==> src/rtl/measure_pkg.sv <==
// Shared types and helpers for the cursor measurement engine: mode codes,
// FSM states, default widths and the saturation check.
package measure_pkg;

  localparam int MEAS_COORD_W  = 11;
  localparam int MEAS_RESULT_W = 14;

  typedef enum logic [1:0] {
    MEAS_NONE = 2'd0,
    MEAS_TIME = 2'd1,
    MEAS_VOLT = 2'd2,
    MEAS_FREQ = 2'd3
  } meas_mode_e;

  typedef enum logic [2:0] {
    IDLE,
    DELTA,
    SCALE,
    DIVIDE,
    DONE
  } meas_state_e;

  // True when value does not fit in an unsigned field of the given width.
  function automatic logic sat_overflow(input logic [63:0] value, input int width);
    if (width >= 64) return 1'b0;
    return value > ((64'd1 << width) - 64'd1);
  endfunction

endpackage

==> src/rtl/cursor_measure_engine_if.sv <==
// Request/result bundle between the cursor UI logic (master) and the
// measurement engine (slave).
interface cursor_measure_engine_if #(
  parameter int NUM_CH   = 2,
  parameter int COORD_W  = 11,
  parameter int SHIFT_W  = 4,
  parameter int RATE_W   = 6,
  parameter int RESULT_W = 14
);
  localparam int WSEL_W = (NUM_CH > 1) ? $clog2(NUM_CH) : 1;

  logic                       start;
  logic [1:0]                 measurement;
  logic [WSEL_W-1:0]          waveSel;
  logic [COORD_W-1:0]         cursorx1;
  logic [COORD_W-1:0]         cursorx2;
  logic [COORD_W-1:0]         cursory1;
  logic [COORD_W-1:0]         cursory2;
  logic [NUM_CH*SHIFT_W-1:0]  shiftDown;
  logic [NUM_CH*RATE_W-1:0]   sampleAdjust;
  logic                       busy;
  logic                       resultValid;
  logic [RESULT_W-1:0]        result;
  logic                       overflow;

  modport master (
    output start, measurement, waveSel, cursorx1, cursorx2, cursory1, cursory2,
           shiftDown, sampleAdjust,
    input  busy, resultValid, result, overflow
  );

  modport slave (
    input  start, measurement, waveSel, cursorx1, cursorx2, cursory1, cursory2,
           shiftDown, sampleAdjust,
    output busy, resultValid, result, overflow
  );
endinterface

==> src/rtl/measure_divider.sv <==
// Sequential restoring divider, one quotient bit per clock. The load cycle
// already performs the first iteration, so done pulses RESULT_W-1 cycles later.
module measure_divider #(
  parameter int RESULT_W = 14
) (
  input  logic                clock,
  input  logic                reset,
  input  logic                load,
  input  logic [RESULT_W-1:0] dividend,
  input  logic [RESULT_W-1:0] divisor,
  output logic                done,
  output logic [RESULT_W-1:0] quotient
);
  localparam int CNT_W = $clog2(RESULT_W + 1);

  logic [RESULT_W-1:0] remReg, quoReg, divReg;
  logic [CNT_W-1:0]    cntReg;
  logic                runReg, doneReg;

  logic [RESULT_W-1:0] remIn, quoIn, divIn, remOut, quoOut;
  logic [RESULT_W:0]   shifted, diff;

  always_comb begin
    remIn   = load ? '0 : remReg;
    quoIn   = load ? dividend : quoReg;
    divIn   = load ? divisor : divReg;
    shifted = {remIn, quoIn[RESULT_W-1]};
    diff    = shifted - {1'b0, divIn};
    // diff's top bit is the borrow: set means the trial subtraction failed
    if (!diff[RESULT_W]) begin
      remOut = diff[RESULT_W-1:0];
      quoOut = {quoIn[RESULT_W-2:0], 1'b1};
    end else begin
      remOut = shifted[RESULT_W-1:0];
      quoOut = {quoIn[RESULT_W-2:0], 1'b0};
    end
  end

  always_ff @(posedge clock) begin
    if (reset) begin
      remReg  <= '0;
      quoReg  <= '0;
      divReg  <= '0;
      cntReg  <= '0;
      runReg  <= 1'b0;
      doneReg <= 1'b0;
    end else begin
      doneReg <= 1'b0;
      if (load) begin
        remReg  <= remOut;
        quoReg  <= quoOut;
        divReg  <= divisor;
        cntReg  <= CNT_W'(1);
        runReg  <= (RESULT_W > 1);
        doneReg <= (RESULT_W == 1);
      end else if (runReg) begin
        remReg <= remOut;
        quoReg <= quoOut;
        cntReg <= cntReg + 1'b1;
        if (cntReg == CNT_W'(RESULT_W - 1)) begin
          runReg  <= 1'b0;
          doneReg <= 1'b1;
        end
      end
    end
  end

  assign done     = doneReg;
  assign quotient = quoReg;
endmodule

==> src/rtl/cursor_measure_engine.sv <==
// Cursor measurement engine: delta-time, delta-voltage or frequency from the
// latched cursor pair. Define MEASURE_AUTO_EN to add the autoRun refresh input.
module cursor_measure_engine
  import measure_pkg::*;
#(
  parameter int NUM_CH   = 2,
  parameter int COORD_W  = MEAS_COORD_W,
  parameter int SHIFT_W  = 4,
  parameter int RATE_W   = 6,
  parameter int RESULT_W = MEAS_RESULT_W,
  parameter int FREQ_NUM = 10000
) (
  input  logic clock,
  input  logic reset,
`ifdef MEASURE_AUTO_EN
  input  logic autoRun,
`endif
  cursor_measure_engine_if.slave bus
);
  localparam int WSEL_W = (NUM_CH > 1) ? $clog2(NUM_CH) : 1;
  localparam int PROD_W = COORD_W + RATE_W + SHIFT_W + 2;

  meas_state_e               stateReg, stateNext;
  meas_mode_e                modeReg;
  logic [WSEL_W-1:0]         wselReg;
  logic [COORD_W-1:0]        x1Reg, x2Reg, y1Reg, y2Reg;
  logic [NUM_CH*SHIFT_W-1:0] shiftReg;
  logic [NUM_CH*RATE_W-1:0]  rateReg;
  logic [COORD_W-1:0]        dxReg, dxNext, dyReg, dyNext;
  logic [RESULT_W-1:0]       valueReg, valueNext, resultReg, resultNext;
  logic                      ovfReg, ovfNext, overflowReg, overflowNext;
  logic                      validReg, validNext, busyReg, busyNext;
  logic                      rearmReg, rearmNext;
  logic                      latchNow, divLoad, divDone;
  logic [RESULT_W-1:0]       divQuotient;

  logic [SHIFT_W-1:0]  shiftArr [NUM_CH];
  logic [RATE_W-1:0]   rateArr  [NUM_CH];
  logic [SHIFT_W-1:0]  shiftSel;
  logic [RATE_W-1:0]   rateSel;
  logic [PROD_W-1:0]   timeProd, voltProd;
  logic [RESULT_W-1:0] scaleValue;
  logic                scaleOvf, chanValid;

  for (genvar gi = 0; gi < NUM_CH; gi++) begin : g_unpack
    assign shiftArr[gi] = shiftReg[gi*SHIFT_W +: SHIFT_W];
    assign rateArr[gi]  = rateReg[gi*RATE_W +: RATE_W];
  end

  assign chanValid = (int'(wselReg) < NUM_CH);

  // Scaling from the latched channel settings; products kept at full width
  always_comb begin
    shiftSel   = shiftArr[wselReg];
    rateSel    = rateArr[wselReg];
    timeProd   = PROD_W'(dxReg) * (PROD_W'(rateSel) + PROD_W'(1));
    voltProd   = (PROD_W'(dyReg) * (PROD_W'(shiftSel) + PROD_W'(1))) << 1;
    scaleValue = '0;
    scaleOvf   = 1'b0;
    if (!chanValid) begin
      scaleValue = '1;
      scaleOvf   = 1'b1;
    end else begin
      case (modeReg)
        MEAS_TIME: begin
          scaleOvf   = sat_overflow(64'(timeProd), RESULT_W);
          scaleValue = scaleOvf ? '1 : timeProd[RESULT_W-1:0];
        end
        MEAS_VOLT: begin
          scaleOvf   = sat_overflow(64'(voltProd), RESULT_W);
          scaleValue = scaleOvf ? '1 : voltProd[RESULT_W-1:0];
        end
        MEAS_FREQ: begin
          if (timeProd == '0) begin
            scaleValue = '1;
            scaleOvf   = 1'b1;
          end else begin
            scaleOvf   = sat_overflow(64'(timeProd), RESULT_W);
            scaleValue = scaleOvf ? '1 : timeProd[RESULT_W-1:0];
          end
        end
        default: ;
      endcase
    end
  end

  always_comb begin
    stateNext    = stateReg;
    latchNow     = 1'b0;
    divLoad      = 1'b0;
    dxNext       = dxReg;
    dyNext       = dyReg;
    valueNext    = valueReg;
    ovfNext      = ovfReg;
    resultNext   = resultReg;
    overflowNext = overflowReg;
    validNext    = 1'b0;
    busyNext     = busyReg;
    rearmNext    = rearmReg;
    case (stateReg)
      IDLE: begin
        if (bus.start || rearmReg) begin
          latchNow  = 1'b1;
          busyNext  = 1'b1;
          rearmNext = 1'b0;
          stateNext = DELTA;
        end
      end
      DELTA: begin
        dxNext    = (x1Reg >= x2Reg) ? (x1Reg - x2Reg) : (x2Reg - x1Reg);
        dyNext    = (y1Reg >= y2Reg) ? (y1Reg - y2Reg) : (y2Reg - y1Reg);
        stateNext = SCALE;
      end
      SCALE: begin
        valueNext = scaleValue;
        ovfNext   = scaleOvf;
        // Zero period and invalid channel already carry their final value
        if (modeReg == MEAS_FREQ && chanValid && timeProd != '0) begin
          divLoad   = 1'b1;
          stateNext = DIVIDE;
        end else begin
          stateNext = DONE;
        end
      end
      DIVIDE: begin
        if (divDone) begin
          valueNext = divQuotient;
          stateNext = DONE;
        end
      end
      DONE: begin
        resultNext   = valueReg;
        overflowNext = ovfReg;
        validNext    = 1'b1;
        busyNext     = 1'b0;
        stateNext    = IDLE;
`ifdef MEASURE_AUTO_EN
        rearmNext    = autoRun;
`endif
      end
      default: stateNext = IDLE;
    endcase
  end

  always_ff @(posedge clock) begin
    if (reset) begin
      stateReg    <= IDLE;
      modeReg     <= MEAS_NONE;
      wselReg     <= '0;
      x1Reg       <= '0;
      x2Reg       <= '0;
      y1Reg       <= '0;
      y2Reg       <= '0;
      shiftReg    <= '0;
      rateReg     <= '0;
      dxReg       <= '0;
      dyReg       <= '0;
      valueReg    <= '0;
      ovfReg      <= 1'b0;
      resultReg   <= '0;
      overflowReg <= 1'b0;
      validReg    <= 1'b0;
      busyReg     <= 1'b0;
      rearmReg    <= 1'b0;
    end else begin
      stateReg    <= stateNext;
      dxReg       <= dxNext;
      dyReg       <= dyNext;
      valueReg    <= valueNext;
      ovfReg      <= ovfNext;
      resultReg   <= resultNext;
      overflowReg <= overflowNext;
      validReg    <= validNext;
      busyReg     <= busyNext;
      rearmReg    <= rearmNext;
      if (latchNow) begin
        modeReg  <= meas_mode_e'(bus.measurement);
        wselReg  <= bus.waveSel;
        x1Reg    <= bus.cursorx1;
        x2Reg    <= bus.cursorx2;
        y1Reg    <= bus.cursory1;
        y2Reg    <= bus.cursory2;
        shiftReg <= bus.shiftDown;
        rateReg  <= bus.sampleAdjust;
      end
    end
  end

  measure_divider #(.RESULT_W(RESULT_W)) u_divider (
    .clock    (clock),
    .reset    (reset),
    .load     (divLoad),
    .dividend (RESULT_W'(FREQ_NUM)),
    .divisor  (scaleValue),
    .done     (divDone),
    .quotient (divQuotient)
  );

  assign bus.busy        = busyReg;
  assign bus.resultValid = validReg;
  assign bus.result      = resultReg;
  assign bus.overflow    = overflowReg;
endmodule

==> src/flat_wrapper.sv <==
// flat-port wrapper written by rule: the top's interface ports become plain ports
module cursor_measure_engine_flat import measure_pkg::*;
#(
  parameter int NUM_CH   = 2,
  parameter int COORD_W  = MEAS_COORD_W,
  parameter int SHIFT_W  = 4,
  parameter int RATE_W   = 6,
  parameter int RESULT_W = MEAS_RESULT_W,
  parameter int FREQ_NUM = 10000
)
  (clock, reset, bus_start, bus_measurement, bus_waveSel, bus_cursorx1, bus_cursorx2, bus_cursory1, bus_cursory2, bus_shiftDown, bus_sampleAdjust, bus_busy, bus_resultValid, bus_result, bus_overflow);
  cursor_measure_engine_if #(.NUM_CH(NUM_CH), .COORD_W(COORD_W), .SHIFT_W(SHIFT_W), .RATE_W(RATE_W), .RESULT_W(RESULT_W)) bus_i ();
  input  logic clock;
  input  logic reset;
  input wire logic [$bits(bus_i.start)-1:0] bus_start;
  input wire logic [$bits(bus_i.measurement)-1:0] bus_measurement;
  input wire logic [$bits(bus_i.waveSel)-1:0] bus_waveSel;
  input wire logic [$bits(bus_i.cursorx1)-1:0] bus_cursorx1;
  input wire logic [$bits(bus_i.cursorx2)-1:0] bus_cursorx2;
  input wire logic [$bits(bus_i.cursory1)-1:0] bus_cursory1;
  input wire logic [$bits(bus_i.cursory2)-1:0] bus_cursory2;
  input wire logic [$bits(bus_i.shiftDown)-1:0] bus_shiftDown;
  input wire logic [$bits(bus_i.sampleAdjust)-1:0] bus_sampleAdjust;
  output wire logic [$bits(bus_i.busy)-1:0] bus_busy;
  output wire logic [$bits(bus_i.resultValid)-1:0] bus_resultValid;
  output wire logic [$bits(bus_i.result)-1:0] bus_result;
  output wire logic [$bits(bus_i.overflow)-1:0] bus_overflow;
  assign bus_i.start = bus_start;
  assign bus_i.measurement = bus_measurement;
  assign bus_i.waveSel = bus_waveSel;
  assign bus_i.cursorx1 = bus_cursorx1;
  assign bus_i.cursorx2 = bus_cursorx2;
  assign bus_i.cursory1 = bus_cursory1;
  assign bus_i.cursory2 = bus_cursory2;
  assign bus_i.shiftDown = bus_shiftDown;
  assign bus_i.sampleAdjust = bus_sampleAdjust;
  assign bus_busy = bus_i.busy;
  assign bus_resultValid = bus_i.resultValid;
  assign bus_result = bus_i.result;
  assign bus_overflow = bus_i.overflow;
  cursor_measure_engine #(.NUM_CH(NUM_CH), .COORD_W(COORD_W), .SHIFT_W(SHIFT_W), .RATE_W(RATE_W), .RESULT_W(RESULT_W), .FREQ_NUM(FREQ_NUM)) u_core (.clock(clock), .reset(reset), .bus(bus_i));
endmodule
==> config.mk <==
export PLATFORM = asap7
export DESIGN_NAME = cursor_measure_engine_flat
export DESIGN_NICKNAME = d
export VERILOG_FILES = /design/src/rtl/measure_pkg.sv /design/src/rtl/cursor_measure_engine_if.sv /design/src/rtl/measure_divider.sv /design/src/rtl/cursor_measure_engine.sv /design/src/flat_wrapper.sv
export SDC_FILE = /design/constraint.sdc
export NUM_CORES = 1
export LEC_CHECK = 0
export BUFFER_PORTS_ARGS = -buffer_cell BUFx2_ASAP7_75t_R
export CAP_MARGIN = 20
export CELL_PAD_IN_SITES_DETAIL_PLACEMENT = 1
export CELL_PAD_IN_SITES_GLOBAL_PLACEMENT = 1
export CORE_MARGIN = 1.2
export CORE_UTILIZATION = 50
export CORNER = TC
export CTS_CLUSTER_SIZE = 14
export DETAILED_ROUTE_END_ITERATION = 8
export GPL_ROUTABILITY_DRIVEN = 0
export PLACE_DENSITY = 0.81
export SLEW_MARGIN = 20
export SYNTH_ARGS = -nofsm -noshare
export SYNTH_HDL_FRONTEND = slang
export SYNTH_SLANG_ARGS = --single-unit
==> constraint.sdc <==
# times in ps, capacitances in fF
create_clock -name clock -period 1531 [get_ports clock]
set_clock_uncertainty 10 [all_clocks]
set_input_delay 153.1 -clock clock [delete_from_list [all_inputs] [get_ports clock]]
set_output_delay 153.1 -clock clock [all_outputs]
set_load 2 [all_outputs]
==> run_results.csv, run 1 <==
group,metric,value,unit
logic_synthesis,ys.flop_type,"DFFHQNx1",
clocking,h-tree-depth,4,
final_layout,syn2layout_area_growth,5.29,%
sta,worst_slew_pin_slew,184,ps
route,drt-initial-drc-count,418,
logic_synthesis,ys_types,48,
die,rows,76,
route,wl_m4,300,um
clocking,cts_tree,"done",
sta,fin_tns_setup,0,ps
setup_path,critical_path.endpoint_type,"register",
die,dieHeight,23.1,um
sta,period_needed,1398,ps
route,wl_m3,2480,um
logic_synthesis,synth_compound_area_frac,0.293,
setup_path,cp_max_fo,24,
logic_synthesis,synthXorXnorAreaFrac,0.0939,
pwr,power_density,2170,nW/um^2
global_routing,grt_pass1_vias,14900,
final_layout,insertedDiodeCount,0,
route,vias,15400,
logic_synthesis,syn_inst,1756,
route,drc,0,
run,maxCapViolCount,0,
setup_path,reg2reg_slack,133,ps
sta,hold_ws,37.9,ps
run_status,status,"complete, no violations",
global_routing,gr-usage-all-layers,0.107,
final_layout,filler_cell_count,2925,
setup_path,path_buf_inv,7,
sta,maxSlewHeadroom,0.426,
clocking,cts_root_buf,"BUFx4",
sta,hold_viol_final,0,
route,wl_m2,1860,um
setup_path,worstSetupPathType,"register to register",
clocking,cts_resized,0,
route,dr.pass1.iters,4,
pwr,vdd_ir_drop_max,1.23,mV
clocking,hold_buffers,0,
clocking,cts_buffers,17,
final_layout,final_core_util,0.531,
sta,fmax,0.715,GHz
route,vias_per_cell,7.99,
clocking,cts.sinks,172,
placed_design,hpwl,3580,um
route,ant_nets,0,
setup_path,critPathMaxStageDelay,96,ps
logic_synthesis,synthesis.nets,1879,
logic_synthesis,ys.warnings.count,1,
logic_synthesis,synth_comb_area_leader,"compound AO/OA/AOI/OAI gates",
sta,final-max-slew-violation-count,0,
setup_path,critPathArrivalTime,1464,ps
clocking,clockBufferDepth,2,
global_routing,globalRouteOverflowTotal,0,
setup_path,critPathRequiredTime,1598,ps
global_routing,grt_max_degree,109,
logic_synthesis,synth_area_per_cell,0.122,um^2
logic_synthesis,synthAdderAreaFrac,0.0721,
die,io_pins,87,
global_routing,grt_pass1_wl,7540,um
hold_path,worst_hold_path_type,"register to register",
route,wire_per_inst,2.44,um
pwr,power_leakage,208,nW
placed_design,io_buffers,86,
clocking,clk_latency,97,ps
final_layout,nets,1885,
sta,report.final.setup_viol,0,
sta,rsz0062_at_grt,"false",
clocking,path_clk_slew,19,ps
logic_synthesis,ys_seq_area_frac,0.235,
final_layout,drive_above_1_share,0.374,
logic_synthesis,synth-seq-cells,172,
logic_synthesis,async_flop_share,0,
die,core,423,um^2
final_layout,seqCellArea,50.2,um^2
setup_path,slowest_stage,"FAx1",
setup_path,startpoint_type,"register",
final_layout,multiInputGateArea,146,um^2
sta,finalCritPeriodShare,0.913,
pwr,p_total,0.000488,W
setup_path,cp_top_family,"simple AND/OR/NAND/NOR gates",
route,totalWireLength,4700,um
die,initial_core_util,0.505,
logic_synthesis,synthesis.area,214,um^2
die,die_w,23.1,um
logic_synthesis,yosys.area_share.simple,0.225,
clocking,cts_setup_buffers,0,
die,die-area,532,um^2
power breakdown:
part	switching, W	total, W	leakage, nW	internal, W
sequential	0.0000139	0.000159	38.3	0.000145
clock	0.0000649	0.000131	8.89	0.0000663
combinational	0.000101	0.000198	161	0.0000967
total	0.000180	0.000488	208	0.000308
layout make-up:
cell class | count | area share
multi-input cells | 1271 | 0.650
flip-flops and latches | 172 | 0.223
inverters | 202 | 0.0393
repair buffers | 98 | 0.0343
well taps | 152 | 0.0197
clock buffers | 19 | 0.0189
clock inverters | 13 | 0.0148
worst register-to-register path: cells and delay by family, from the launching register on:
family	cells	stage delay, ps
AOI/OAI and AO/OA	6	215
xor gates and xnor gates	2	76
adders and majority gates	5	321
buffers and inverters	7	232
DFF	1	51
and+or+nand+nor	9	478
metrics by stage:
step / std cells / worst slack (ps) / instance area [um^2]
2_1_floorplan: 1756 / 347 / 214
3_3_place_gp: 1893 / 174 / 217
3_5_place_dp: 1893 / 145 / 217
4_1_cts: 1925 / 142 / 224
5_1_grt: 1927 / 89.4 / 225
6_report: 1927 / 133 / 225
synth_stat cells (2+ instances only):
library cell | count | area (um^2)
AOI22x1 | 8 | 1.17
OA21x2 | 52 | 5.31
BUFx3 | 2 | 0.175
DFFHQNx1 | 172 | 50.2
OR2x2 | 58 | 5.07
AND5x1 | 3 | 0.350
OR4x1 | 14 | 1.43
OR3x1 | 61 | 5.34
AND2x2 | 79 | 6.91
OR5x1 | 11 | 1.28
OA221x2 | 2 | 0.467
OAI21x1 | 21 | 2.45
OAI22x1 | 31 | 4.52
AOI221x1 | 3 | 0.612
OA211x2 | 136 | 15.9
AO22x2 | 3 | 0.437
XNOR2x2 | 90 | 14.4
AND3x1 | 67 | 5.86
NOR2x1 | 99 | 8.66
INVx1 | 202 | 8.84
BUFx6f | 4 | 0.583
OA222x2 | 6 | 1.05
OA22x2 | 12 | 1.75
AOI21x1 | 35 | 4.08
FAx1 | 53 | 10.8
AO22x1 | 9 | 1.18
NAND2x1 | 118 | 10.3
AO211x2 | 2 | 0.467
AND4x1 | 13 | 1.33
AO31x2 | 9 | 2.10
NAND3x1 | 2 | 0.321
BUFx2 | 104 | 7.58
NOR3x1 | 4 | 0.642
AO32x1 | 20 | 2.33
AO221x1 | 19 | 2.77
AOI211x1 | 15 | 2.62
MAJx2 | 35 | 4.59
XOR2x2 | 34 | 5.45
AO21x1 | 132 | 11.5
OA31x2 | 8 | 1.75
sequential cells by signal, summed over array words and instances, names as in the netlist, 2 cells and up:
signal / flops
u_core.bus.result: 14
u_core.u_divider.divReg: 14
u_core.u_divider.quotient: 14
u_core.u_divider.remReg: 14
u_core.valueReg: 14
u_core.rateReg: 12
u_core.dxReg: 11
u_core.dyReg: 11
u_core.x1Reg: 11
u_core.x2Reg: 11
u_core.y1Reg: 11
u_core.y2Reg: 11
u_core.shiftReg: 8
u_core.u_divider.cntReg: 4
u_core.stateReg: 3
u_core.modeReg: 2
layout by cell type (no fill, tap or decap), drive strengths merged, types with 14 or more instances in the layout:
master and instances:
OAI22 31, OR3 62, BUF 117, OA211 136
OAI21 21, AOI21 35, NAND2 119, OA21 52
AO32 20, NOR2 99, XNOR2 91, AO21 132
XOR2 34, INV 207, MAJ 35, AO221 19
DFFHQN 172, FA 53, AOI211 15, AND4 14
OR2 58, OR4 14, AND2 80, AND3 68
final timing paths:
path	endpoint	cells past startpoint	start
hold / removal	u_core.bus.result[6]$_SDFFE_PP0P_	1	u_core.valueReg[6]$_SDFFE_PP0P_
hold reg to reg	u_core.bus.result[6]$_SDFFE_PP0P_	1	u_core.valueReg[6]$_SDFFE_PP0P_
setup / recovery	u_core.u_divider.remReg[9]$_SDFFE_PP0P_	29	u_core.wselReg$_SDFFE_PP0P_
setup reg to reg	u_core.u_divider.remReg[9]$_SDFFE_PP0P_	29	u_core.wselReg$_SDFFE_PP0P_
kinds of logic after synthesis:
kind of cell,after synthesis
AO/OA/AOI/OAI,524
AND/OR/NAND/NOR,534
adder cells (fa/ha/maj),88
flip-flops,172
buffers and inverters,313
XOR/XNOR,125
metal layers:
metal  track usage  part of all wire
M6               0                 0
M4          0.0232             0.064
M2           0.244              0.40
M3           0.231              0.53
M5          0.0173             0.012
M7               0                 0
(Power assumes the default switching activity.)
==> run 2, diff against run 1 <==
Settings changed: ABC_AREA set to 1, CORE_UTILIZATION 50 to 49, PLACE_DENSITY 0.81 to 0.8.
==> run 2 against run 1 <==
Compared with the run above:
- wire length down 1.1%
- hold slack better by 11 ps
- synthesized cell count up 13%
- sequential cell count unchanged
- first-iteration DRC count down 33%
- count of clock-buffer cells in the layout down 1
- sequential power up 4%
- critical endpoint is now u_core.u_divider.remReg[13]$_SDFFE_PP0P_
- non-clock buffer count down 8
- design area up 3.4%
- maximum frequency down 4.0%
==> run_results.csv, run 2 <==
group,metric,value,unit
global_routing,grt_pass1_vias,15400,
route,dr.pass1.iters,4,
logic_synthesis,synth.cells.most_frequent,"INVx1 (369), NOR2x1 (183), NAND2x1 (180)",
clocking,cts_root_buf,"BUFx4",
clocking,h-tree-depth,4,
sta,fmax,0.687,GHz
logic_synthesis,synthesis.area,220,um^2
global_routing,globalRouteOverflowTotal,0,
global_routing,grt_use_m2,0.225,
final_layout,layout_common_cells,"INVx1 (367), NOR2x1 (183), NAND2x1 (180), OA21x2 (176), DFFHQNx1 (172)",
logic_synthesis,yosysMostFrequentCell,"INVx1",
final_layout,insertedDiodeCount,0,
sta,report.final.setup_viol,0,
setup_path,crit_start,"u_core.wselReg$_SDFFE_PP0P_",
clocking,hold_buffers,0,
route,vias,15400,
die,io_pins,87,
placed_design,hpwl,3760,um
global_routing,grt-busiest-layer,"M3",
placed_design,dp_slack,96.5,ps
setup_path,cp_max_fo,50,
setup_path,regToRegEndpoint,"u_core.u_divider.remReg[13]$_SDFFE_PP0P_",
route,drt-initial-drc-count,278,
sta,fin_tns_setup,0,ps
setup_path,crit_top_cell,"NAND2x1",
logic_synthesis,synthesis.nets,2099,
die,initial_core_util,0.495,
clocking,clockBufferDepth,2,
logic_synthesis,synth_top_area_share,0.227,
pwr,power_leakage,222,nW
sta,rsz0062_at_grt,"false",
die,rows,78,
logic_synthesis,ys_types,43,
clocking,cts_resized,0,
setup_path,worstSetupPathType,"register to register",
logic_synthesis,synth-seq-cells,172,
route,totalWireLength,4650,um
clocking,path_clk_slew,19,ps
setup_path,cp.depth,36,
route,ant_nets,0,
die,dieHeight,23.6,um
logic_synthesis,async_flop_share,0,
route,wire_per_inst,2.13,um
setup_path,path_buf_inv,5,
logic_synthesis,ys.warnings.count,1,
final_layout,syn2layout_area_growth,5.46,%
sta,setup_slack,75.0,ps
global_routing,grt_max_degree,88,
setup_path,critical_path.endpoint_type,"register",
clocking,clk_latency,94,ps
sta,maxSlewHeadroom,0.302,
setup_path,reg2regPathDepth,36,
run,maxCapViolCount,0,
setup_path,critPathRequiredTime,1595,ps
setup_path,critPathMaxStageDelay,125,ps
sta,hold_viol_final,0,
global_routing,grt_pass1_wl,7560,um
setup_path,slowest_stage,"DFFHQNx1",
global_routing,gr-usage-all-layers,0.103,
logic_synthesis,synth_area_leaders,"DFFHQNx1 (23%), OA21x2 (8.1%), AOI21x1 (7.4%)",
global_routing,grt_use_m4,0.0286,
final_layout,nets,2137,
die,die-area,558,um^2
sta,period_needed,1456,ps
route,vias_per_cell,7.07,
setup_path,reg2reg_slack,75,ps
sta,finalCritPeriodShare,0.951,
die,die_w,23.6,um
hold_path,worst_hold_path_type,"register to register",
setup_path,cp_top_family,"simple AND/OR/NAND/NOR gates",
clocking,cts_buffers,17,
final_layout,instances_no_fill,2183,
final_layout,drive_above_1_share,0.299,
sta,worst_slew_pin_slew,223,ps
run_status,status,"complete, no violations",
logic_synthesis,yosys.area.top_type,"DFFHQNx1",
die,core,446,um^2
logic_synthesis,syn_inst,1976,
setup_path,startpoint_type,"register",
clocking,cts_tree,"done",
setup_path,cp-endpoint,"u_core.u_divider.remReg[13]$_SDFFE_PP0P_",
clocking,cts_setup_buffers,0,
pwr,power_density,2500,nW/um^2
logic_synthesis,ys_seq_area_frac,0.227,
setup_path,rr_startpoint,"u_core.wselReg$_SDFFE_PP0P_",
final_layout,final_common_cell,"INVx1",
sta,final-max-slew-violation-count,0,
global_routing,grt_use_m3,0.228,
pwr,vdd_ir_drop_max,1.24,mV
placed_design,dp_cells,2151,
clocking,cts.sinks,172,
route,drc,0,
placed_design,io_buffers,86,
logic_synthesis,synth_area_per_cell,0.112,um^2
logic_synthesis,ys.flop_type,"DFFHQNx1",
setup_path,critPathArrivalTime,1520,ps
## run 2: cell count changes after synthesis, sizes merged, moves of 40 or more
cell,before,now
INV,202,375
OR3,62,9
OAI21,21,94
OA211,136,45
XNOR2,91,18
OA21,52,176
AOI21,35,140
AND2,80,145
BUF,111,71
NOR2,99,188
OR2,58,5
NAND2,119,190
## run 2: kinds of logic (layout without fill, tap and decap cells)
kind of cell | count (synthesis) | count (layout) | share of synthesized area
buffers and inverters | 446 | 497 | 0.102
xor gates and xnor gates | 81 | 81 | 0.0589
adders and majority gates | 54 | 54 | 0.0497
AOI/OAI and AO/OA | 607 | 607 | 0.302
and+or+nand+nor | 616 | 616 | 0.259
DFF | 172 | 172 | 0.227
## run 2: final cells by class
class	count	area [um^2]
clock buffer	18	3.81
clock inverter	14	2.90
fill	3299	213
inverter	375	16.6
multi-input combinational	1358	148
sequential	172	50.2
tap	156	4.55
timing repair buffer	90	6.68
## run 2: how the worst min path moves through the flow
stage | start | end | slack [ps] | cells past startpoint
CTS | u_core.valueReg[2]$_SDFFE_PP0P_ | u_core.bus.result[2]$_SDFFE_PP0P_ | 49 | 2
global route | u_core.valueReg[2]$_SDFFE_PP0P_ | u_core.bus.result[2]$_SDFFE_PP0P_ | 53 | 2
floorplan | u_core.ovfReg$_SDFFE_PP0P_ | u_core.bus.overflow$_SDFFE_PP0P_ | 52 | 2
finish | u_core.valueReg[2]$_SDFFE_PP0P_ | u_core.bus.result[2]$_SDFFE_PP0P_ | 49 | 2
global placement | u_core.valueReg[7]$_SDFFE_PP0P_ | u_core.bus.result[7]$_SDFFE_PP0P_ | 54 | 2
detailed placement | u_core.valueReg[7]$_SDFFE_PP0P_ | u_core.bus.result[7]$_SDFFE_PP0P_ | 55 | 2
## run 2: through the flow
step	total power, W	hold slack [ps]	utilization	cell area, um^2
3_5_place_dp	0.000466	54.7	0.507	226
2_1_floorplan	0.000438	52.0	-	220
3_3_place_gp	0.000462	53.9	0.507	226
6_report	0.000582	49.3	0.522	233
4_1_cts	0.000585	48.9	0.522	233
5_1_grt	0.000604	52.7	0.522	233
## run 2: power breakdown
| part | switching, W | internal (W) | leakage, nW | total (W) |
|---|---|---|---|---|
| logic | 0.000161 | 0.000133 | 176 | 0.000294 |
| registers | 0.0000110 | 0.000155 | 38.3 | 0.000166 |
| clock network | 0.0000628 | 0.0000593 | 7.97 | 0.000122 |
## run 2: worst register-to-register path: cells and delay by family (launching register included)
family / cells / stage delay [ps]
compound gates: 7 / 263
simple gates: 20 / 623
fa+ha+maj: 4 / 289
buf+inv: 5 / 127
flops: 1 / 125
## run 2: metal layers
layer,wire length (um),share of wire
M2,1820,0.39
M3,2470,0.53
M4,296,0.064
M5,60,0.013
M6,0,0
M7,0,0
==> run 3, diff against run 2 <==
Settings changed: BUFFER_PORTS_ARGS -buffer_cell BUFx2_ASAP7_75t_R to -buffer_cell BUFx3_ASAP7_75t_R, CORE_UTILIZATION 49 to 35, PLACE_DENSITY 0.8 to 0.61.
==> run 3 against run 2 <==
Compared with the run above:
- count of clock-buffer cells in the layout increased by 3
- design area up 1.3%
- global-route usage shrank 2.5 points
- cell count grew 1.4%
- critical endpoint is now u_core.u_divider.remReg[10]$_SDFFE_PP0P_
- hold slack better by 2.4 ps
==> run_results.csv, run 3 (synthesized netlist as in run 2, its figures left out) <==
group,metric,value,unit
run_status,status,"complete, no violations",
pwr,power_leakage,229,nW
route,vias,15400,
sta,finalCritPeriodShare,0.940,
run,maxCapViolCount,0,
clocking,h-tree-depth,4,
final_layout,syn2layout_area_growth,6.87,%
final_layout,nets,2139,
route,drc,0,
clocking,clk_latency,86,ps
final_layout,final_common_cell,"INVx1",
sta,maxSlewHeadroom,0.247,
global_routing,grt_max_degree,70,
route,totalWireLength,4820,um
route,ant_nets,0,
clocking,path_clk_slew,16,ps
die,die_w,27.5,um
global_routing,grt_use_m3,0.161,
route,wl_m4,202,um
sta,period_needed,1439,ps
route,wl_m3,2390,um
placed_design,dp_slack,99.5,ps
setup_path,critPathRequiredTime,1582,ps
route,vias_per_cell,6.94,
placed_design,io_buffers,86,
setup_path,reg2reg_slack,92,ps
die,core,622,um^2
global_routing,globalRouteOverflowTotal,0,
die,die-area,756,um^2
clocking,cts_buffers,17,
pwr,p_total,0.000613,W
global_routing,grt_pass1_wl,7720,um
die,initial_core_util,0.354,
setup_path,rr_startpoint,"u_core.wselReg$_SDFFE_PP0P_",
global_routing,grt-busiest-layer,"M2",
pwr,vdd_ir_drop_max,1.29,mV
clocking,clockBufferDepth,2,
route,dr.pass1.iters,3,
global_routing,grt_use_m2,0.185,
setup_path,critPathArrivalTime,1490,ps
final_layout,drive_above_1_share,0.300,
clocking,cts_resized,0,
setup_path,critical_path.endpoint_type,"register",
global_routing,grt_pass1_vias,15000,
setup_path,reg2regPathDepth,40,
global_routing,gr-usage-all-layers,0.0784,
final_layout,filler_cell_count,3881,
setup_path,regToRegEndpoint,"u_core.u_divider.remReg[10]$_SDFFE_PP0P_",
clocking,hold_buffers,0,
clocking,cts_setup_buffers,0,
setup_path,cp_max_fo,22,
final_layout,insertedDiodeCount,0,
sta,rsz0062_at_grt,"false",
setup_path,cp-endpoint,"u_core.u_divider.remReg[10]$_SDFFE_PP0P_",
placed_design,hpwl,3900,um
setup_path,worstSetupPathType,"register to register",
die,dieHeight,27.5,um
sta,fmax,0.695,GHz
clocking,cts_root_buf,"BUFx8",
die,io_pins,87,
sta,setup_slack,92.4,ps
sta,hold_viol_final,0,
final_layout,layout_common_cells,"INVx1 (367), NOR2x1 (183), NAND2x1 (180), OA21x2 (176), DFFHQNx1 (172)",
route,drt-initial-drc-count,263,
setup_path,critPathMaxStageDelay,112,ps
sta,final-max-slew-violation-count,0,
global_routing,grt_use_m4,0.0187,
setup_path,slowest_stage,"FAx1",
setup_path,startpoint_type,"register",
sta,worst_slew_pin_slew,241,ps
setup_path,crit_start,"u_core.wselReg$_SDFFE_PP0P_",
die,rows,92,
clocking,cts_tree,"done",
hold_path,worst_hold_path_type,"register to register",
pwr,power_density,2600,nW/um^2
sta,report.final.setup_viol,0,
setup_path,crit_top_cell,"NAND2x1",
route,wire_per_inst,2.18,um
route,wl_m2,2150,um
clocking,cts.sinks,172,
sta,fin_tns_setup,0,ps
## run 3: layer usage
layer / vias to the layer above / share of wire
M1: 6287 / -
M2: 8652 / 0.45
M3: 364 / 0.50
M4: 58 / 0.042
M5: 0 / 0.015
M6: 0 / 0
M7: - / 0
## run 3: stage by stage
step | utilization | hold slack [ps] | std cells | cell area, um^2
global placement | 0.366 | 54.1 | 2181 | 228
CTS | 0.379 | 51.9 | 2213 | 236
global route | 0.379 | 54.2 | 2213 | 236
finish | 0.379 | 51.7 | 2213 | 236
detailed placement | 0.366 | 54.8 | 2181 | 228
floorplan | - | 52.0 | 1976 | 220
## run 3: worst min-delay path by stage
| stage | slack (ps) | from | cells past startpoint | to |
|---|---|---|---|---|
| 2_1_floorplan | 52 | u_core.ovfReg$_SDFFE_PP0P_ | 2 | u_core.bus.overflow$_SDFFE_PP0P_ |
| 3_3_place_gp | 54 | u_core.valueReg[0]$_SDFFE_PP0P_ | 2 | u_core.bus.result[0]$_SDFFE_PP0P_ |
| 3_5_place_dp | 55 | u_core.valueReg[7]$_SDFFE_PP0P_ | 2 | u_core.bus.result[7]$_SDFFE_PP0P_ |
| 4_1_cts | 52 | u_core.valueReg[0]$_SDFFE_PP0P_ | 2 | u_core.bus.result[0]$_SDFFE_PP0P_ |
| 5_1_grt | 54 | u_core.valueReg[0]$_SDFFE_PP0P_ | 2 | u_core.bus.result[0]$_SDFFE_PP0P_ |
| 6_report | 52 | u_core.valueReg[0]$_SDFFE_PP0P_ | 2 | u_core.bus.result[0]$_SDFFE_PP0P_ |
## run 3: worst max-delay path: cells and delay by family, from the launching register on
family / cells / cell delay [ps]
AO/OA/AOI/OAI: 12 / 357
AND/OR/NAND/NOR: 21 / 584
adder cells (fa/ha/maj): 4 / 258
flip-flops: 1 / 84
buffers and inverters: 3 / 103
## run 3: cell type report
type / instances / area [um^2] / share of cell area
multi-input cells: 1358 / 148 / 0.627
flip-flops and latches: 172 / 50.2 / 0.213
inverters: 375 / 16.6 / 0.0705
repair buffers: 92 / 8.11 / 0.0344
clock buffers: 21 / 5.95 / 0.0252
well taps: 184 / 5.37 / 0.0228
clock inverters: 11 / 1.62 / 0.00687
## run 3: report_power, final
group / internal, W / leakage [nW] / switching [W] / total (W)
registers: 0.000156 / 38.3 / 0.0000108 / 0.000166
clock network: 0.0000864 / 10.8 / 0.0000639 / 0.000150
logic: 0.000134 / 180 / 0.000162 / 0.000296
total: 0.000376 / 229 / 0.000237 / 0.000613
